## config.mk

```make
export PLATFORM = asap7
export DESIGN_NAME = piso_serializer
export DESIGN_NICKNAME = d
export VERILOG_FILES = /design/src/rtl/piso_serializer.sv
export SDC_FILE = /design/constraint.sdc
export NUM_CORES = 1
export LEC_CHECK = 0
export BUFFER_PORTS_ARGS = -buffer_cell BUFx4_ASAP7_75t_R
export CAP_MARGIN = 30
export CORE_MARGIN = 1.2
export CORE_UTILIZATION = 55
export CORNER = BC
export DETAILED_ROUTE_END_ITERATION = 6
export GPL_ROUTABILITY_DRIVEN = 0
export MAX_ROUTING_LAYER = M5
export PLACE_DENSITY = 0.87
export SETUP_SLACK_MARGIN = 40.0
export SLEW_MARGIN = 20
export SYNTH_ARGS = -nofsm -noshare
export SYNTH_HDL_FRONTEND = slang
export SYNTH_SLANG_ARGS = --single-unit
```

## constraint.sdc

```tcl
# times in ps, capacitances in fF
create_clock -name clk -period 330 [get_ports clk]
set_input_delay 49.5 -clock clk [delete_from_list [all_inputs] [get_ports clk]]
set_output_delay 49.5 -clock clk [all_outputs]
set_load 2 [all_outputs]
```

## src/rtl/piso_serializer.sv

```systemverilog
// piso_serializer: handshaked parallel-in/serial-out shifter with first/last-bit frame markers,
// streaming back-to-back words without an idle gap.
module piso_serializer #(
    parameter int   WIDTH      = 8,
    parameter bit   MSB_FIRST  = 1'b1,
    parameter logic IDLE_LEVEL = 1'b0
) (
    input  logic             clk,
    input  logic             reset,
    input  logic             load_valid,
    output logic             load_ready,
    input  logic [WIDTH-1:0] load_data,
    input  logic             pause,
    output logic             sout,
    output logic             sout_valid,
    output logic             frame_start,
    output logic             frame_end,
    output logic             busy
);
    localparam int CW = $clog2(WIDTH);

    typedef enum logic {IDLE, SHIFT} state_t;

    state_t           state, state_n;
    logic [CW-1:0]    cnt;
    logic [WIDTH-1:0] sreg;
    logic             last, accept, advance;

    assign last       = (state == SHIFT) && (cnt == CW'(WIDTH - 1));
    assign load_ready = ~reset & ~pause & ((state == IDLE) | last);
    assign accept     = load_valid & load_ready;
    assign advance    = ~pause & (state == SHIFT) & ~last;
    assign busy       = (state == SHIFT);

    always_comb begin
        state_n = state;
        state_n = accept ? SHIFT : (~pause & last) ? IDLE : state;
    end

    always_ff @(posedge clk) begin
        if (reset) begin
            state       <= IDLE;
            cnt         <= '0;
            sreg        <= '0;
            sout        <= IDLE_LEVEL;
            sout_valid  <= 1'b0;
            frame_start <= 1'b0;
            frame_end   <= 1'b0;
        end else begin
            state <= state_n;
            if (accept) begin
                // the first bit leaves immediately; sreg keeps the remaining bits at the shift-out end
                cnt         <= '0;
                sout        <= MSB_FIRST ? load_data[WIDTH-1] : load_data[0];
                sreg        <= MSB_FIRST ? (load_data << 1) : (load_data >> 1);
                sout_valid  <= 1'b1;
                frame_start <= 1'b1;
                frame_end   <= 1'b0;
            end else if (advance) begin
                cnt         <= cnt + CW'(1);
                sout        <= MSB_FIRST ? sreg[WIDTH-1] : sreg[0];
                sreg        <= MSB_FIRST ? (sreg << 1) : (sreg >> 1);
                frame_start <= 1'b0;
                frame_end   <= (cnt == CW'(WIDTH - 2));
            end else if (~pause & last) begin
                cnt         <= '0;
                sout        <= IDLE_LEVEL;
                sout_valid  <= 1'b0;
                frame_start <= 1'b0;
                frame_end   <= 1'b0;
            end
        end
    end
endmodule
```

# After elaboration in Yosys (flattened, before gate mapping)
# Index checks and enable logic that the tools add are counted.
dict set report op_classes {
  add_sub_neg 1
  n_eq_ne 3
  n_mux 13
  bitwise 11
  reduce_logical 7
}
# cell n
set ops {}
lappend ops {{8-bit two-way mux} 2}
lappend ops {{1-bit two-way mux} 9}
lappend ops {{1-bit bitwise AND} 6}
lappend ops {{3-bit equality test, second input constant} 2}
lappend ops {{3-bit two-way mux} 2}
lappend ops {{2-bit nonzero test} 3}
lappend ops {{1-bit NOT} 4}
lappend ops {{3-bit by 1-bit adder with 3-bit output, second input constant} 1}
lappend ops {{3-bit nonzero test} 1}
lappend ops {{2-bit inequality test, second input constant} 1}
lappend ops {{2-bit AND reduction} 1}
lappend ops {{2-bit OR reduction} 1}
lappend ops {{1-bit logical AND} 1}
lappend ops {{1-bit bitwise OR} 1}
dict set report word_totals {
  regBits 15
  in_bits 12
  wordCells 42
}

# Depth between registers and ports, before layout
# Gate-level depths: netlist of the first run.
dict set report depth {
  word_depth 7
  depth_mapped 6
}

# Least setup slack after synthesis of the first run
# No wires, ideal clock.
dict set report synth_path {
  path_type {register to register}
  start {register cnt[1]}
  end {register sreg[1]}
  setup_ps 15.1
  t_arrival_ps 148.3
  required_time_ps 314.9
  path_slack_ps 166.6
  path_stages_with_launch 7
  synth_period_minus_slack_ps 163.4
  path_cell_list {DFFHQNx1 NOR3x1 OA211x2 BUFx6f BUFx6f AOI211x1 OA21x2}
}
dict set report synth_via {
  elab_chain_cells 6
  word_cells_on_any_way 9
}
# element line_no
set synth_lines {}
lappend synth_lines {{from (decl)} 25} ;# logic [CW-1:0] cnt;
lappend synth_lines {{from (signal assigned)} 60} ;# cnt <= cnt + CW'(1);
lappend synth_lines {{3-bit equality test (*)} 29} ;# assign last = (state == SHIFT) && (cnt == CW'(WIDTH - 1));
lappend synth_lines {{1-bit logical AND (*)} 29}
lappend synth_lines {{1-bit bitwise OR} 30} ;# assign load_ready = ~reset & ~pause & ((state == IDLE) | last);
lappend synth_lines {{1-bit bitwise AND} 30}
lappend synth_lines {{1-bit bitwise AND} 31} ;# assign accept = load_valid & load_ready;
lappend synth_lines {{8-bit two-way mux or 2-bit nonzero test (tied branches)} --}
lappend synth_lines {{to (signal assigned)} 55} ;# sreg <= MSB_FIRST ? (load_data << 1) : (load_data >> 1);
lappend synth_lines {{to (signal assigned)} 62} ;# sreg <= MSB_FIRST ? (sreg << 1) : (sreg >> 1);
lappend synth_lines {{to (decl)} 26} ;# logic [WIDTH-1:0] sreg;
# Every way passes the cells marked *; elsewhere a longest branch is shown, timed or not.
# A chain may end at the register's enable or synchronous reset.

# Final worst setup path of the first run
dict set report layout_path {
  start {register cnt[1]}
  end {output load_ready}
}
dict set report layout_via {
  elab_chain_cells 4
}
# element line_no
set layout_lines {}
lappend layout_lines {{3-bit equality test} 29}
lappend layout_lines {{1-bit logical AND} 29}
lappend layout_lines {{1-bit bitwise OR} 30}
lappend layout_lines {{1-bit bitwise AND} 30}
lappend layout_lines {{to (decl)} 11} ;# output logic load_ready,
# No other way between the ends.

==> load_flow_metrics.sql, run 1 <==
INSERT INTO impl_metrics (metric_group, metric, value, unit) VALUES
('final_layout', 'design.final.nets', '110', ''),
('critical_path', 'worst-path-buf-inv', '1', ''),
('final_layout', 'post_route_cell_area', '13.36', 'um2'),
('power_and_ir_drop', 'pwr_density_cell', '9468', 'nW/um2'),
('run_status', 'status', 'complete, no violations', ''),
('placed_design', 'dpl.cell_count', '125', ''),
('grt', 'grt.overflow.total', '0', ''),
('min_path', 'timing.hold.worst.start', 'pause', ''),
('yosys', 'syn-cell-area', '11.05', 'um2'),
('power_and_ir_drop', 'power', '0.1265', 'mW'),
('critical_path', 'worstSetupStartpointType', 'register', ''),
('routing', 'vias', '747', ''),
('final_layout', 'final.fill_count', '108', ''),
('final_layout', 'diodes', '0', ''),
('critical_path', 'setup.reg_to_reg.worst_slack', '149', 'ps'),
('timing', 'final_hold_viol_count', '0', ''),
('grt', 'pin_count_of_the_biggest_net_entering_global_routing', '18', ''),
('floorplan', 'placeableCoreArea', '19.13', 'um2'),
('critical_path', 'timing.critical_path.cells', 'NOR3x1, OA21x2, BUFx4', ''),
('critical_path', 'cp_data_arrival_time', '143', 'ps'),
('yosys', 'yosysWarningCount', '1', ''),
('clocking', 'postCtsSetupRepairBufs', '0', ''),
('floorplan', 'io_pins', '18', ''),
('critical_path', 'critical_path_class', 'register to output port', ''),
('min_path', 'hp_class', 'input port to register', ''),
('timing', 'maximum_operating_frequency', '5198', 'MHz'),
('clocking', 'cts_sinks', '14', ''),
('final_layout', 'mostFrequentLayoutCell', 'BUFx4', ''),
('final_layout', 'area.growth.synth_to_final', '20.84', '%'),
('floorplan', 'die_area', '47.36', 'um2'),
('grt', 'grt_pass1_wl', '314', 'um'),
('timing', 'finalSetupTns', '0', 'ps'),
('clocking', 'cts.repair.resized', '0', ''),
('yosys', 'syn_nets', '93', ''),
('grt', 'grt.total_usage', '6.654', '%'),
('final_layout', 'layout-drive-gt1-share', '51.04', '%'),
('yosys', 'synth_area_per_cell', '0.1364', 'um2'),
('yosys', 'synth.ff_latch_count', '14', ''),
('clocking', 'cts_tree', 'built', ''),
('placed_design', 'numPortBuffers', '17', ''),
('timing', 'worst_clock_skew', '1.964', 'ps'),
('clocking', 'cts_htree_levels', '1', ''),
('yosys', 'synth_sequential_area_ratio', '36.94', '%'),
('grt', 'grt_pass1_vias', '744', ''),
('timing', 'final.period_utilization', '58.30', '%'),
('critical_path', 'critical_path.endpoint_type', 'output port', ''),
('routing', 'postRouteAntennaNets', '0', ''),
('routing', 'drt-pass1-iter-count', '2', ''),
('critical_path', 'cp.required', '281', 'ps'),
('timing', 'timing.final.ws_setup', '137.6', 'ps'),
('routing', 'detail_route.drc_violations', '0', ''),
('routing', 'finalWirelength', '176', 'um'),
('critical_path', 'timing.critical_path.max_delay_family', 'flip-flops', ''),
('timing', 'tightest_slew', '88.10', 'ps'),
('final_layout', 'finalNonFillerCells', '128', ''),
('final_layout', 'finalCoreUtilization', '69.82', '%'),
('timing', 'whs', '44.78', 'ps'),
('yosys', 'yosys.cell_types.count', '21', ''),
('final_layout', 'layout.cells.most_common_list', '17 x BUFx4, 14 x DFFHQNx1, 12 x OA21x2, 9 x AND2x2, 9 x AND3x1', ''),
('placed_design', 'placement.cell_area', '13.14', 'um2'),
('routing', 'iteration_0_drc_count_of_the_detailed_router', '26', ''),
('clocking', 'clock_latency', '31', 'ps'),
('floorplan', 'die_y', '6.882', 'um'),
('timing', 'final_period_minus_worst_setup_slack', '192.4', 'ps'),
('timing', 'normalized_max_slew_margin', '72.47', '%'),
('clocking', 'cts-root-buf', 'BUFx2', ''),
('power_and_ir_drop', 'power.ir.vdd_worst', '3.061', 'mV'),
('floorplan', 'initial_core_util', '57.78', '%'),
('critical_path', 'setup.worst_path.start', 'cnt[1]$_SDFFE_PP0P_', ''),
('clocking', 'cts-hold-fix-buffers', '0', ''),
('routing', 'wl_per_cell', '1.375', 'um');
-- final cells by class --
type	count	area, um2	area share, %
multi-input cells	56	6.124	45.85
flip-flops and latches	14	4.082	30.57
repair buffers	17	1.735	12.99
well taps	32	0.9331	6.987
inverters	6	0.2624	1.965
clock buffers	3	0.2187	1.638
-- state kept, by name, indices dropped and copies added, names as in the netlist --
register	flops
sout_valid	1
frame_start	1
sout	1
sreg	7
cnt	3
frame_end	1
-- kinds of logic (layout without fill, tap and decap cells) --
logic type	count (synthesis)	in the layout	share of synthesized area, %
AO/OA/AOI/OAI	23	23	26.52
XOR/XNOR	1	1	1.451
buffers and inverters	11	26	7.652
flip-flops	14	14	36.94
AND/OR/NAND/NOR	32	32	27.44
-- routing by layer --
metal	global-route usage, %	share of wire [%]	wire, um	vias to the layer above
M1	-	-	-	308
M2	10.91	41	73	382
M3	10.12	48	85	44
M4	1.628	5.7	10	13
M5	2.199	3.4	6	0
M6	-	0	0	0
M7	-	0	0	-
-- worst reg2reg max path, stage delays in order (launching register included) --
cell and delay, ps:
DFFHQNx1 54, NOR2x1 47, NAND2x2 35, AOI211x1 21
OA21x2 22
-- cell usage after synthesis --
cell	count	share of area, %
BUFx2	2	1.3
AO33x2	1	1.3
NOR2x1	7	5.5
NOR3x1	1	1.5
AOI211x1	7	11
NAND2x1	1	0.79
XOR2x2	1	1.5
AND3x1	9	7.1
AND2x2	9	7.1
INVx1	6	2.4
OAI21x1	1	1.1
DFFHQNx1	14	37
AO21x2	1	0.92
BUFx6f	3	4.0
OA21x2	12	11
OA211x2	1	1.1
OR2x2	1	0.79
NAND2x2	1	1.3
OR3x4	1	1.2
NOR2x2	1	1.3
OR3x1	1	0.79
-- power by group --
group,switching (mW),internal (mW)
sequential,0.00287,0.0681
combinational,0.00974,0.0138
clock,0.0197,0.0124
-- final timing paths --
check / end / cells past startpoint
min reg2reg: sreg[1]$_SDFFE_PP0P_ / 2
min: cnt[0]$_SDFFE_PP0P_ / 3
max: load_ready / 3
max reg2reg: sreg[7]$_SDFFE_PP0P_ / 4
Power figures use the tool's default switching activity.
==> run 2, diff against run 1 <==
--- a/config.mk
+++ b/config.mk
@@ -5,15 +5,16 @@
 export SDC_FILE = /design/constraint.sdc
 export NUM_CORES = 1
 export LEC_CHECK = 0
+export ABC_AREA = 1
 export BUFFER_PORTS_ARGS = -buffer_cell BUFx4_ASAP7_75t_R
 export CAP_MARGIN = 30
 export CORE_MARGIN = 1.2
-export CORE_UTILIZATION = 55
+export CORE_UTILIZATION = 50
 export CORNER = BC
 export DETAILED_ROUTE_END_ITERATION = 6
 export GPL_ROUTABILITY_DRIVEN = 0
 export MAX_ROUTING_LAYER = M5
-export PLACE_DENSITY = 0.87
+export PLACE_DENSITY = 0.82
 export SETUP_SLACK_MARGIN = 40.0
 export SLEW_MARGIN = 20
 export SYNTH_ARGS = -nofsm -noshare
==> constraint.sdc (replaced) <==
# times in ps, capacitances in fF
create_clock -name clk -period 169 [get_ports clk]
set_input_delay 25.35 -clock clk [delete_from_list [all_inputs] [get_ports clk]]
set_output_delay 25.35 -clock clk [all_outputs]
set_load 2 [all_outputs]
==> run 2 against run 1 <==
The flow now finishes with violations (negative setup slack). Die area rose by 21%. Critical path depth increased by 2. First-iteration DRC count shrank 3.8%. Final cell count rose by 46%. Global-route usage rose by 1.0 points. Synthesized cell count is 38% higher. Clock power grew to 2.6 times the previous value. Area after synthesis rose by 22%. Combinational power rose to 3.6 times the previous value. Largest cell class unchanged.
==> load_flow_metrics.sql, run 2 <==
INSERT INTO impl_metrics (metric_group, metric, value, unit) VALUES
('min_path', 'timing.hold.worst.start', 'load_data[7]', ''),
('timing', 'worst_clock_skew', '1.603', 'ps'),
('routing', 'm2Wirelength', '102', 'um'),
('run_status', 'status', 'finished, violations left', ''),
('power_and_ir_drop', 'internal_power', '0.2084', 'mW'),
('floorplan', 'placement_rows', '18', ''),
('clocking', 'cts_buffers', '3', ''),
('min_path', 'hp_class', 'input port to register', ''),
('final_layout', 'reg_top3', 'sreg: 7 flops, cnt: 3 flops', ''),
('clocking', 'cts_sinks', '14', ''),
('routing', 'wl_per_cell', '1.519', 'um'),
('critical_path', 'critical_path_peak_fanout', '2', ''),
('grt', 'grt.total_usage', '7.680', '%'),
('final_layout', 'number_of_flip_flops_under_the_largest_register_name', '7', ''),
('critical_path', 'critical_path_class', 'register to output port', ''),
('power_and_ir_drop', 'pwr_density_cell', '15120', 'nW/um2'),
('final_layout', 'area.growth.synth_to_final', '47.50', '%'),
('yosys', 'yosysWarningCount', '1', ''),
('routing', 'finalWirelength', '284', 'um'),
('routing', 'iteration_0_drc_count_of_the_detailed_router', '25', ''),
('timing', 'tightest_slew', '37.17', 'ps'),
('power_and_ir_drop', 'power', '0.2998', 'mW'),
('yosys', 'post-synth-top-count-cell', 'INVx1', ''),
('clocking', 'ctsLongestPathBuffers', '2', ''),
('yosys', 'synth_async_sr_flop_share', '0', '%'),
('yosys', 'dominantRegCellSynth', 'DFFHQNx1', ''),
('power_and_ir_drop', 'clkPwrFrac', '27.7', '%'),
('yosys', 'synth_top_area_share', '30.37', '%'),
('timing', 'final.period_utilization', '100.2', '%'),
('power_and_ir_drop', 'net-switching-power', '0.09135', 'mW'),
('yosys', 'yosys.area.top_type', 'DFFHQNx1', ''),
('timing', 'final_hold_viol_count', '0', ''),
('floorplan', 'io_pins', '18', ''),
('final_layout', 'final.fill_count', '110', ''),
('yosys', 'syn_nets', '124', ''),
('clocking', 'cts-root-buf', 'BUFx2', ''),
('timing', 'finalSetupTns', '-0.2947', 'ps'),
('grt', 'grt.overflow.total', '0', ''),
('critical_path', 'cp_data_arrival_time', '144', 'ps'),
('final_layout', 'design.final.nets', '164', ''),
('yosys', 'synth-compound-area-share', '20.93', '%'),
('yosys', 'synth_area_per_cell', '0.1200', 'um2'),
('placed_design', 'post-dp-hpwl', '178.8', 'um'),
('yosys', 'synth.ff_latch_count', '14', ''),
('timing', 'final_max_slew_viols', '0', ''),
('clocking', 'clock_input_transition_at_the_sequential_cells_of_the_worst_setup_and_hold_paths', '20', 'ps'),
('clocking', 'cts_tree', 'built', ''),
('yosys', 'post_synth_fa_ha_maj_area_fraction', '0', '%'),
('power_and_ir_drop', 'cellLeakagePower', '13.94', 'nW'),
('timing', 'final_period_minus_worst_setup_slack', '169.3', 'ps'),
('power_and_ir_drop', 'netSwitchingFraction', '30.47', '%'),
('yosys', 'yosys.cell_types.count', '19', ''),
('yosys', 'synthTopCellsByCount', '22 x INVx1, 16 x NAND2x1, 14 x DFFHQNx1', ''),
('final_layout', 'regMostFlops', 'sreg', ''),
('yosys', 'synth.area.top_cells', 'DFFHQNx1 30%, NAND3x1 14%, AOI21x1 10%', ''),
('power_and_ir_drop', 'combinationalPowerShare', '27.9', '%'),
('routing', 'vias', '1069', ''),
('floorplan', 'die_y', '7.585', 'um'),
('critical_path', 'critical_path.endpoint_type', 'output port', ''),
('routing', 'm3_length', '141', 'um'),
('placed_design', 'numPortBuffers', '17', ''),
('timing', 'timing.final.ws_setup', '-0.2947', 'ps'),
('yosys', 'synth_simple_gate_area_share', '36.66', '%'),
('timing', 'maximum_operating_frequency', '5907', 'MHz'),
('power_and_ir_drop', 'power_frac_seq', '44.4', '%'),
('floorplan', 'initial_core_util', '53.92', '%'),
('final_layout', 'mostFrequentLayoutCell', 'INVx1', ''),
('final_layout', 'layout.cells.most_common_list', '21 x INVx1, 16 x BUFx3, 13 x NAND2x1, 13 x BUFx4', ''),
('floorplan', 'die_area', '57.53', 'um2'),
('yosys', 'post_synthesis_xor_xnor_area_fraction', '1.193', '%'),
('timing', 'unrepaired_setup_endpoints_after_global_routing', 'yes', ''),
('clocking', 'clock_latency', '32', 'ps'),
('critical_path', 'cp.required', '144', 'ps'),
('routing', 'drt-pass1-iter-count', '2', ''),
('routing', 'postRouteAntennaNets', '0', ''),
('yosys', 'postSynthCellCount', '112', ''),
('routing', 'detail_route.drc_violations', '0', ''),
('placed_design', 'post-place-ws', '7.983', 'ps'),
('yosys', 'synth_sequential_area_ratio', '30.37', '%'),
('grt', 'grt_pass1_vias', '1011', ''),
('clocking', 'cts-hold-fix-buffers', '0', ''),
('power_and_ir_drop', 'power.ir.vdd_worst', '7.484', 'mV'),
('timing', 'setup_violations', '1', ''),
('placed_design', 'placement.cell_area', '16.52', 'um2'),
('final_layout', 'layout-drive-gt1-share', '44.37', '%'),
('grt', 'pin_count_of_the_biggest_net_entering_global_routing', '13', ''),
('run_status', 'failed_checks', 'negative setup slack', ''),
('timing', 'normalized_max_slew_margin', '88.38', '%'),
('final_layout', 'diodes', '0', ''),
('yosys', 'main_combinational_cell_family_by_area_after_synthesis', 'simple AND/OR/NAND/NOR gates', ''),
('final_layout', 'post_route_cell_area', '19.83', 'um2'),
('clocking', 'cts_htree_levels', '1', ''),
('yosys', 'syn-cell-area', '13.44', 'um2'),
('run', 'timing.max_cap.violations', '0', ''),
('routing', 'vias_per_cell', '5.717', ''),
('critical_path', 'worstSetupStartpointType', 'register', ''),
('floorplan', 'placeableCoreArea', '24.93', 'um2'),
('critical_path', 'setup.worst_path.start', 'cnt[1]$_SDFFE_PP0P_', ''),
('grt', 'grt_pass1_wl', '439', 'um'),
('critical_path', 'r2r_start', 'cnt[1]$_SDFFE_PP0P_', ''),
('floorplan', 'die_w', '7.585', 'um'),
('routing', 'wl_m4', '20', 'um');
==> run 2: changes by cell type after synthesis, moves of 9 or more <==
| cell | before | now |
|---|---|---|
| AOI21x1 | 0 | 12 |
| INVx1 | 6 | 22 |
| NAND2x1 | 1 | 16 |
| NAND3x1 | 0 | 12 |
| OA21x2 | 12 | 3 |
==> run 2: power by group through the flow <==
stage	logic, mW	registers [mW]	clock network, mW
2_1_floorplan	0.0418	0.139	0
3_3_place_gp	0.0604	0.138	0
3_5_place_dp	0.0608	0.139	0
4_1_cts	0.0775	0.133	0.0838
5_1_grt	0.0867	0.133	0.0876
6_report	0.0838	0.133	0.0830
==> run 2: metrics by stage <==
step	cells	utilization (%)	hold slack [ps]
after floorplan	112	-	29.50
after global placement	168	66.26	45.26
after detailed placement	168	66.26	45.90
after CTS	184	76.61	11.11
after global routing	187	79.53	10.11
final	187	79.53	10.95
==> run 2: critical path: stages, from the launching register on <==
cell	delay, ps
DFFHQNx2	47
NOR2x2	13
NAND2x2	12
AOI21x1	12
BUFx6f	16
BUFx6f	12
==> run 2: final timing paths <==
path / cells after the start / slack (ps) / to
max: 5 / -0.3 / load_ready
min: 3 / 11 / sout$_SDFFE_PP0P_
max reg2reg: 9 / 0.4 / sreg[4]$_SDFFE_PP0P_
min reg2reg: 3 / 47 / sreg[7]$_SDFFE_PP0P_
==> run 2: layout make-up <==
type	instances	area, um2	share of cell area, %
multi-input cells	70	8.865	44.71
inverters	23	1.050	5.294
well taps	36	1.050	5.294
flip-flops and latches	14	4.112	20.74
clock buffers	4	0.3353	1.691
repair buffers	40	4.418	22.28
==> run 2: logic make-up (layout without fill, tap and decap cells) <==
kind of cell,after synthesis,in the layout
buffers and inverters,28,67
flip-flops,14,14
XOR/XNOR,1,1
AO/OA/AOI/OAI,25,25
AND/OR/NAND/NOR,44,44
==> run 2: metal layers <==
| layer | GRT usage (%) | up-vias | part of all wire (%) |
|---|---|---|---|
| M1 | - | 422 | - |
| M2 | 12.70 | 573 | 36 |
| M3 | 11.69 | 55 | 50 |
| M4 | 1.708 | 19 | 7.0 |
| M5 | 2.626 | 0 | 7.0 |
| M6 | - | 0 | 0 |
| M7 | - | - | 0 |
==> run 2: timing repair <==
item,CTS,global route
endpoints found under the setup margin,17,19
gates resized for setup,21,9
pin swaps,8,7
setup buffers,12,3
==> run 3, diff against run 2 <==
--- a/config.mk
+++ b/config.mk
@@ -15,7 +15,8 @@
 export GPL_ROUTABILITY_DRIVEN = 0
 export MAX_ROUTING_LAYER = M5
 export PLACE_DENSITY = 0.82
-export SETUP_SLACK_MARGIN = 40.0
+export RECOVER_POWER = 50
+export SETUP_SLACK_MARGIN = 30.0
 export SLEW_MARGIN = 20
 export SYNTH_ARGS = -nofsm -noshare
 export SYNTH_HDL_FRONTEND = slang
==> run 3 against run 2 <==
The run now ends clean. Final cell count up 1.1%. Flip-flop and latch count unchanged. Count of clock-buffer cells in the layout unchanged. Cell area down 0.15%. Worst setup slack better by 2.7 ps. Hold slack better by 0.32 ps. Sequential power about the same. First-iteration DRC count down 24%. Non-clock buffer count up 2. Routed wire length down 0.35%. Core utilization down 0.12 points. Clock power about the same. Largest cell class unchanged.
==> load_flow_metrics.sql, run 3 (synthesized netlist as in run 2, its figures left out) <==
INSERT INTO impl_metrics (metric_group, metric, value, unit) VALUES
('run_status', 'status', 'complete, no violations', ''),
('timing', 'maximum_operating_frequency', '6004', 'MHz'),
('power_and_ir_drop', 'power', '0.2987', 'mW'),
('critical_path', 'worstSetupStartpointType', 'register', ''),
('critical_path', 'r2r_start', 'cnt[1]$_SDFFE_PP0P_', ''),
('timing', 'setup_violations', '0', ''),
('power_and_ir_drop', 'clkPwrFrac', '27.8', '%'),
('critical_path', 'worst_r2r_endpoint', 'sreg[4]$_SDFFE_PP0P_', ''),
('grt', 'pin_count_of_the_biggest_net_entering_global_routing', '15', ''),
('power_and_ir_drop', 'net-switching-power', '0.09091', 'mW'),
('routing', 'postRouteAntennaNets', '0', ''),
('power_and_ir_drop', 'netSwitchingFraction', '30.43', '%'),
('final_layout', 'post_route_cell_area', '19.80', 'um2'),
('final_layout', 'final.fill_count', '117', ''),
('floorplan', 'placement_rows', '18', ''),
('floorplan', 'initial_core_util', '53.92', '%'),
('timing', 'final_max_slew_viols', '0', ''),
('final_layout', 'reg_top3', 'sreg: 7 flops, cnt: 3 flops', ''),
('power_and_ir_drop', 'power_frac_seq', '44.6', '%'),
('clocking', 'clock_latency', '32', 'ps'),
('final_layout', 'design.final.nets', '166', ''),
('floorplan', 'io_pins', '18', ''),
('critical_path', 'setup.reg_to_reg.worst_slack', '4', 'ps'),
('routing', 'finalWirelength', '283', 'um'),
('clocking', 'cts_sinks', '14', ''),
('floorplan', 'die_y', '7.585', 'um'),
('routing', 'drt-pass1-iter-count', '2', ''),
('critical_path', 'cp.required', '144', 'ps'),
('grt', 'grt_pass1_wl', '420', 'um'),
('power_and_ir_drop', 'cellLeakagePower', '13.83', 'nW'),
('routing', 'wl_per_cell', '1.497', 'um'),
('clocking', 'cts-hold-fix-buffers', '0', ''),
('final_layout', 'layout-drive-gt1-share', '45.10', '%'),
('final_layout', 'regMostFlops', 'sreg', ''),
('min_path', 'hp_class', 'input port to register', ''),
('power_and_ir_drop', 'power.ir.vdd_worst', '7.529', 'mV'),
('clocking', 'cts_buffers', '3', ''),
('critical_path', 'critical_path.endpoint_type', 'output port', ''),
('clocking', 'ctsLongestPathBuffers', '2', ''),
('clocking', 'cts_tree', 'built', ''),
('final_layout', 'area.growth.synth_to_final', '47.29', '%'),
('timing', 'tightest_slew', '37.71', 'ps'),
('clocking', 'cts-root-buf', 'BUFx2', ''),
('critical_path', 'setup.worst_path.start', 'cnt[1]$_SDFFE_PP0P_', ''),
('timing', 'unrepaired_setup_endpoints_after_global_routing', 'yes', ''),
('timing', 'normalized_max_slew_margin', '88.21', '%'),
('power_and_ir_drop', 'internal_power', '0.2078', 'mW'),
('placed_design', 'placement.cell_area', '16.52', 'um2'),
('grt', 'grt.total_usage', '7.325', '%'),
('grt', 'grt_pass1_vias', '987', ''),
('grt', 'grt.overflow.total', '0', ''),
('timing', 'worst_clock_skew', '2.023', 'ps'),
('final_layout', 'number_of_flip_flops_under_the_largest_register_name', '7', ''),
('floorplan', 'die_area', '57.53', 'um2'),
('power_and_ir_drop', 'combinationalPowerShare', '27.6', '%'),
('placed_design', 'post-place-ws', '7.983', 'ps'),
('clocking', 'cts_htree_levels', '1', ''),
('clocking', 'clock_input_transition_at_the_sequential_cells_of_the_worst_setup_and_hold_paths', '20', 'ps'),
('placed_design', 'post-dp-hpwl', '178.8', 'um'),
('critical_path', 'cp_data_arrival_time', '141', 'ps'),
('critical_path', 'critPathCapture', 'load_ready', ''),
('final_layout', 'diodes', '0', ''),
('timing', 'final_hold_viol_count', '0', ''),
('timing', 'final.period_utilization', '98.55', '%'),
('run', 'timing.max_cap.violations', '0', ''),
('critical_path', 'critical_path_peak_fanout', '2', ''),
('routing', 'vias_per_cell', '5.688', ''),
('power_and_ir_drop', 'pwr_density_cell', '15090', 'nW/um2'),
('routing', 'iteration_0_drc_count_of_the_detailed_router', '19', ''),
('critical_path', 'logic_depth_of_the_worst_register_to_register_path', '9', ''),
('final_layout', 'layout.cells.most_common_list', '21 x INVx1, 15 x BUFx3, 14 x BUFx4, 13 x NAND2x1', ''),
('routing', 'detail_route.drc_violations', '0', ''),
('critical_path', 'critical_path_class', 'register to output port', ''),
('timing', 'timing.final.ws_setup', '2.444', 'ps'),
('final_layout', 'finalCoreUtilization', '79.42', '%'),
('timing', 'final_period_minus_worst_setup_slack', '166.6', 'ps'),
('floorplan', 'placeableCoreArea', '24.93', 'um2'),
('final_layout', 'mostFrequentLayoutCell', 'INVx1', ''),
('routing', 'vias', '1075', ''),
('placed_design', 'numPortBuffers', '17', ''),
('floorplan', 'die_w', '7.585', 'um');
[run 3: cell types whose count changed in the layout (fill, tap and decap cells not counted)]
cell	change
BUFx2	+4
BUFx3	-1
BUFx4	+1
BUFx4f	-1
BUFx6f	-1
NOR2x1	-1
NOR2x2	+1
NOR3x1	+1
NOR3x2	-1
[run 3: critical path, cell delays in order, from the launching register on]
cell      delay, ps
DFFHQNx2         47
NOR2x2           13
NAND2x2          11
AOI21x1          11
BUFx6f           15
BUFx6f           11
[run 3: per-layer routing]
metal	track usage, %	vias up	wire length [um]
M1	-	427	-
M2	12.07	578	103
M3	11.04	47	141
M4	1.708	23	19
M5	2.626	0	18
M6	-	0	0
M7	-	-	0
[run 3: worst min-delay path by stage]
| stage | startpoint | cells after the start | to | slack (ps) |
|---|---|---|---|---|
| 2_1_floorplan | load_data[7] | 2 | sout$_SDFFE_PP0P_ | 30 |
| 3_3_place_gp | sreg[7]$_SDFFE_PP0P_ | 3 | sreg[7]$_SDFFE_PP0P_ | 45 |
| 3_5_place_dp | sreg[7]$_SDFFE_PP0P_ | 3 | sreg[7]$_SDFFE_PP0P_ | 46 |
| 4_1_cts | load_data[7] | 3 | sout$_SDFFE_PP0P_ | 11 |
| 5_1_grt | load_data[7] | 3 | sout$_SDFFE_PP0P_ | 10 |
| 6_report | load_data[7] | 3 | sout$_SDFFE_PP0P_ | 11 |
[run 3: cell type report]
class / instances / area (um2) / share of cell area [%]
clock buffer: 4 / 0.3353 / 1.694
inverter: 23 / 1.050 / 5.302
multi-input combinational: 70 / 8.792 / 44.40
sequential: 14 / 4.112 / 20.77
tap: 36 / 1.050 / 5.302
timing repair buffer: 42 / 4.461 / 22.53
[run 3: through the flow]
step,std cells,setup TNS (ps),hold WS [ps]
after floorplan,112,-70.91,29.50
after global placement,168,0,45.26
after detailed placement,168,0,45.90
after CTS,182,0,11.11
after global routing,189,-7.030,10.22
final,189,0,11.27
[run 3: timing repair]
item	in CTS	in global routing
setup endpoints to repair	15	17
gates cloned	0	1
gates resized for setup	18	11
setup buffers	10	6
pin swaps	8	7
[run 3: power groups by stage]
| stage | clock network (mW) | registers (mW) | logic, mW |
|---|---|---|---|
| finish | 0.0830 | 0.133 | 0.0826 |
| floorplan | 0 | 0.139 | 0.0418 |
| CTS | 0.0838 | 0.133 | 0.0763 |
| detailed placement | 0 | 0.139 | 0.0608 |
| global placement | 0 | 0.138 | 0.0604 |
| global route | 0.0881 | 0.133 | 0.0856 |
